`src/rtl/lbmem_param.sv`:
```
// Line-buffer memory: collects LINE words, then streams each new write out
// with the word written LINE-1 writes earlier; flush (or idle, with AUTO_DRAIN) empties it.
module lbmem_param #(
  parameter int WIDTH      = 8,
  parameter int DEPTH      = 64,
  parameter int LINE       = 8,
  parameter int AUTO_DRAIN = 0,
  parameter int LW         = $clog2(DEPTH)
) (
  input  logic             CLK,
  input  logic             RESETN,
  input  logic [WIDTH-1:0] wdata,
  input  logic             wen,
  input  logic             flush,
  output logic [WIDTH-1:0] rdata,
  output logic             valid,
  output logic [LW-1:0]    level,
  output logic             drop,
  output logic [1:0]       dbg_state
);

  typedef enum logic [1:0] {
    FILL   = 2'd0,
    STREAM = 2'd1,
    DRAIN  = 2'd2
  } state_t;

  localparam logic [LW-1:0] LAST = LW'(LINE - 1);

  state_t              state, state_nxt;
  logic [LW-1:0]       waddr;
  logic [LW-1:0]       level_nxt;
  logic [LW-1:0]       rptr;
  logic                accept;
  logic                pop;
  logic [WIDTH-1:0]    mem [DEPTH];

  // The read side is implied by the write pointer and the fill level.
  assign rptr      = waddr - level;
  assign rdata     = mem[rptr];
  assign dbg_state = state;

  // Handshake: there is no back-pressure. A write is taken when wen=1 and
  // drop=0 in the same cycle; a word is delivered exactly when valid=1.
  always_comb begin
    state_nxt = state;
    level_nxt = level;
    accept    = 1'b0;
    pop       = 1'b0;
    unique case (state)
      FILL: begin
        if (flush) begin
          if (level != '0) state_nxt = DRAIN;
        end else if (wen) begin
          accept = 1'b1;
          if (level == LAST) begin
            pop       = 1'b1;
            state_nxt = STREAM;
          end else begin
            level_nxt = level + 1'b1;
          end
        end
      end
      STREAM: begin
        if (flush) begin
          state_nxt = DRAIN;
        end else if (wen) begin
          accept = 1'b1;
          pop    = 1'b1;
        end else if (AUTO_DRAIN != 0) begin
          state_nxt = DRAIN;
        end
      end
      DRAIN: begin
        pop       = 1'b1;
        level_nxt = level - 1'b1;
        if (level <= LW'(1)) state_nxt = FILL;
      end
      default: state_nxt = FILL;
    endcase
  end

  // Gated by reset so both flags read low while RESETN is held, clock or not.
  assign valid = RESETN & pop;
  assign drop  = RESETN & wen & (flush | (state == DRAIN));

  always_ff @(posedge CLK or negedge RESETN) begin
    if (!RESETN) begin
      state <= FILL;
      waddr <= '0;
      level <= '0;
    end else begin
      state <= state_nxt;
      level <= level_nxt;
      if (accept) waddr <= waddr + 1'b1;
    end
  end

  always_ff @(posedge CLK) begin
    if (accept) mem[waddr] <= wdata;
  end

endmodule

```
`config.mk`:
```
export PLATFORM = asap7
export DESIGN_NAME = lbmem_param
export DESIGN_NICKNAME = d
export VERILOG_FILES = /design/src/rtl/lbmem_param.sv
export SDC_FILE = /design/constraint.sdc
export NUM_CORES = 1
export LEC_CHECK = 0
export BUFFER_PORTS_ARGS = -buffer_cell BUFx2_ASAP7_75t_R
export CORE_MARGIN = 0.75
export CORE_UTILIZATION = 40
export CORNER = TC
export CTS_CLUSTER_SIZE = 14
export DETAILED_ROUTE_END_ITERATION = 16
export PLACE_DENSITY_LB_ADDON = 0.12
export RECOVER_POWER = 100
export SKIP_LAST_GASP = 1
export SLEW_MARGIN = 10
export SYNTH_ARGS = -nofsm -noshare
export SYNTH_HDL_FRONTEND = slang
export SYNTH_SLANG_ARGS = --single-unit
```
`constraint.sdc`:
```
# times in ps, capacitances in fF
create_clock -name CLK -period 870 [get_ports CLK]
set_input_delay 0 -clock CLK [delete_from_list [all_inputs] [get_ports CLK]]
set_output_delay 0 -clock CLK [all_outputs]
set_load 10 [all_outputs]
```
==> summary.md <==
| Metric | Value |
|---|---|
| Outcome | `finished with violations` |
| Failing checks | `slew limit` |
| Via count | `24,800` |
| Comb power frac | `2.2%` |
| Final Hold Fails | `0` |
| Routed WL per cell | `3.01 um` |
| Register bit count reported by yosys | `526` |
| Clock sink total | `526` |
| Final WL | `8850 um` |
| Layout Cells excl Fill | `2,941` |
| Worst path max stage delay | `120 ps` |
| Final Util | `41.2%` |
| Post-route ant nets | `0` |
| CTS tree | `built` |
| Crit Path Class | `reg2out` |
| Pleak | `357 nW` |
| Max Clk Rate | `1230 MHz` |
| Netlist cell types | `38` |
| Fraction of layout cells with a size suffix above 1 | `9.68%` |
| Asr flop ratio synth | `2.66%` |
| Power Internal | `1.07 mW` |
| CP most frequent cell | `BUFx2` |
| Clk_skew | `9.18 ps` |
| IO buf count | `29` |
| Overall global routing resource usage | `10.4%` |
| Total gr overflow | `0` |
| Ant diodes | `0` |
| CTS resizes | `0` |
| Seq pwr share | `53.3%` |
| HP Class | `in2reg` |
| HPWL after detailed placement | `5030 um` |
| Net Sw Frac | `21.2%` |
| Post-synthesis sequential area ratio | `43.1%` |
| Postcts setup bufs | `0` |
| Placed Cells | `2,856` |
| PwrDens | `3700 mW/mm2` |
| Later-pin clock latency in the skew report | `96 ps` |
| H-tree Lvls | `2` |
| First-pass GRT wire length | `13,000 um` |
| Sequential cell area | `155 um2` |
| Area delta synth->final | `2.06%` |
| Cell count of the worst hold path | `3` |
| # DRC | `0` |
| Max-cap violations | `0` |
| Syn Area/Cell | `0.128 um2` |
| Die X | `31.5 um` |
| Final net count | `2,673` |
| Drt via density | `8.44` |
| VDD IR-drop max | `1400 uV` |
| Slew @ Worst Pin | `337 ps` |
| Root buffer cell | `BUFx8` |
| Die area | `990 um2` |
| CP Cell Sequence | `INVx6 -> AND2x2 -> FAx1 -> INVx4 -> BUFx2 -> AND3x1 -> OR4x1 -> NAND2x1 -> AO33x2 -> OR3x1 -> OA21x2 -> BUFx2` |
| Placeable Area | `889 um2` |
| Slew headroom | `-5.22%` |
| CTS Buffer Depth | `3` |
| NetSw | `0.287 mW` |
| Vias in the first global route | `21,700` |
| GPL Wtd Cong | `0.570` |
| Clock transition at path regs | `13 ps` |
| Reg2Reg Depth | `6` |
| Slew Viols, Final | `87` |
| Arrival time at the worst endpoint | `815 ps` |
| Die Y | `31.5 um` |
| Slowest CP cell | `FAx1` |
| Max Fanout on Critical Path | `77` |
| Fill count | `4,252` |
| Syn Inst Count | `2,806` |
| Synth Flop Type | `DFFHQNx1` |
| Num CTS Buffers | `43` |
| Initial DRC Count | `552` |
| TritonRoute pass-1 iters | `4` |
| Period utilisation layout | `93.7%` |
| Setup TNS | `0 ps` |
| Cts hold-fix bufs | `31` |
| Largest net degree at the start of global routing | `143` |
| Initial Util | `40.4%` |
| YS warnings | `1` |
| RSZ-0062 raised after global routing | `no` |
| CP Capture Type | `primary output` |
| Synth Cell Area | `359 um2` |
| Site Rows | `110` |
| Worst Path Required | `870 ps` |
| Startpoint types | `flip-flop` |
| Io pins | `30` |
| Crit path time final | `815 ps` |
| Multi-input logic area | `180 um2` |
| Clk pwr share | `44.5%` |
| Setup-failing EPs final | `0` |
==> synthesized netlist by cell type (all sizes together), types with 16 or more instances <==
| master | instances | area, um2 |
|---|---|---|
| AO21 | 494 | 43.2 |
| NAND2 | 121 | 10.6 |
| DFFHQN | 512 | 149 |
| INV | 24 | 1.24 |
| OA21 | 37 | 3.78 |
| OR5 | 78 | 9.10 |
| AND2 | 45 | 4.17 |
| AOI22 | 16 | 2.33 |
| XNOR2 | 20 | 3.27 |
| OR3 | 21 | 1.84 |
| BUF | 288 | 22.4 |
| OR4 | 53 | 5.41 |
| AND3 | 533 | 46.9 |
| NOR2 | 501 | 43.8 |
==> power groups by stage <==
stage          sequential (mW)  clock [mW]  combinational [mW]
2_1_floorplan            0.740           0              0.0240
3_3_place_gp             0.740           0              0.0275
3_5_place_dp             0.740           0              0.0276
4_1_cts                  0.722       0.609              0.0299
5_1_grt                  0.721       0.630              0.0320
6_report                 0.721       0.602              0.0302
==> cells in the final DEF (no fill, tap or decap), types with 14 or more instances in the layout <==
| cell type | count |
|---|---|
| DFFHQNx1 | 512 |
| AND3x1 | 533 |
| NOR2x1 | 501 |
| OR5x1 | 78 |
| XNOR2x2 | 16 |
| NAND2x1 | 121 |
| BUFx16f | 41 |
| OR4x1 | 53 |
| AO21x1 | 494 |
| AND2x2 | 41 |
| INVx1 | 21 |
| TIEHIx1 | 14 |
| DFFASRHQNx1 | 14 |
| BUFx2 | 67 |
| AOI22x1 | 16 |
| OR3x1 | 21 |
| OA21x2 | 37 |
==> flip-flops by register name (all words and copies together) (netlist names) <==
signal     count
mem          512
waddr          6
dbg_state      2
level          6
==> cells by family after synthesis <==
family | synth area share [%]
other | 0.0122
adders and majority gates | 0.203
DFF | 43.1
buffers and inverters | 6.57
AOI/OAI and AO/OA | 14.6
xor gates and xnor gates | 1.13
and+or+nand+nor | 34.4
==> per-layer routing <==
metal / global-route usage (%) / wire length [um] / vias up
M3: 21.1 / 4280 / 1312
M7: 0 / 0 / -
M2: 25.9 / 3840 / 14100
M1: - / - / 9353
M4: 1.96 / 625 / 105
M5: 1.19 / 110 / 2
M6: 0 / 2 / 0
==> final timing paths <==
check	startpoint	to	slack (ps)
max	level[0]$_DFFE_PN0P_	rdata[0]	55
max in group asynchronous	RESETN	waddr[4]$_DFFE_PN0P_	829
max reg2reg	waddr[2]$_DFFE_PN0P_	mem[6][4]$_DFFE_PP_	346
min	wdata[7]	mem[10][7]$_DFFE_PP_	0.6
min reg2reg	mem[31][2]$_DFFE_PP_	mem[31][2]$_DFFE_PP_	65
min in group asynchronous	RESETN	dbg_state[1]$_DFFE_PN0P_	8
==> metrics by stage <==
| step | power, mW | setup slack [ps] | instance area (um2) | hold slack [ps] |
|---|---|---|---|---|
| global route | 1.38 | 29.4 | 366 | 1.79 |
| global placement | 0.768 | 196 | 350 | 13.0 |
| CTS | 1.36 | 82.2 | 366 | 0.699 |
| finish | 1.35 | 54.7 | 366 | 0.591 |
| floorplan | 0.764 | 424 | 360 | -21.2 |
| detailed placement | 0.768 | 190 | 350 | 14.0 |
==> final cells by class <==
class                   count  area share [%]
tie cells                  14           0.167
repair buffers             84            2.09
well taps                 276            2.20
inverters                  24           0.330
clock inverters             1          0.0279
clock buffers              49            3.82
multi-input cells        1967            49.2
flip-flops and latches    526            42.2
==> worst max-delay path: cells and delay by family (launching register included) <==
family,cells,cell delay [ps]
AOI/OAI and AO/OA,2,69
adders and majority gates,1,120
buffers and inverters,4,239
DFF,1,101
and+or+nand+nor,5,127
Power figures use the tool's default switching activity.
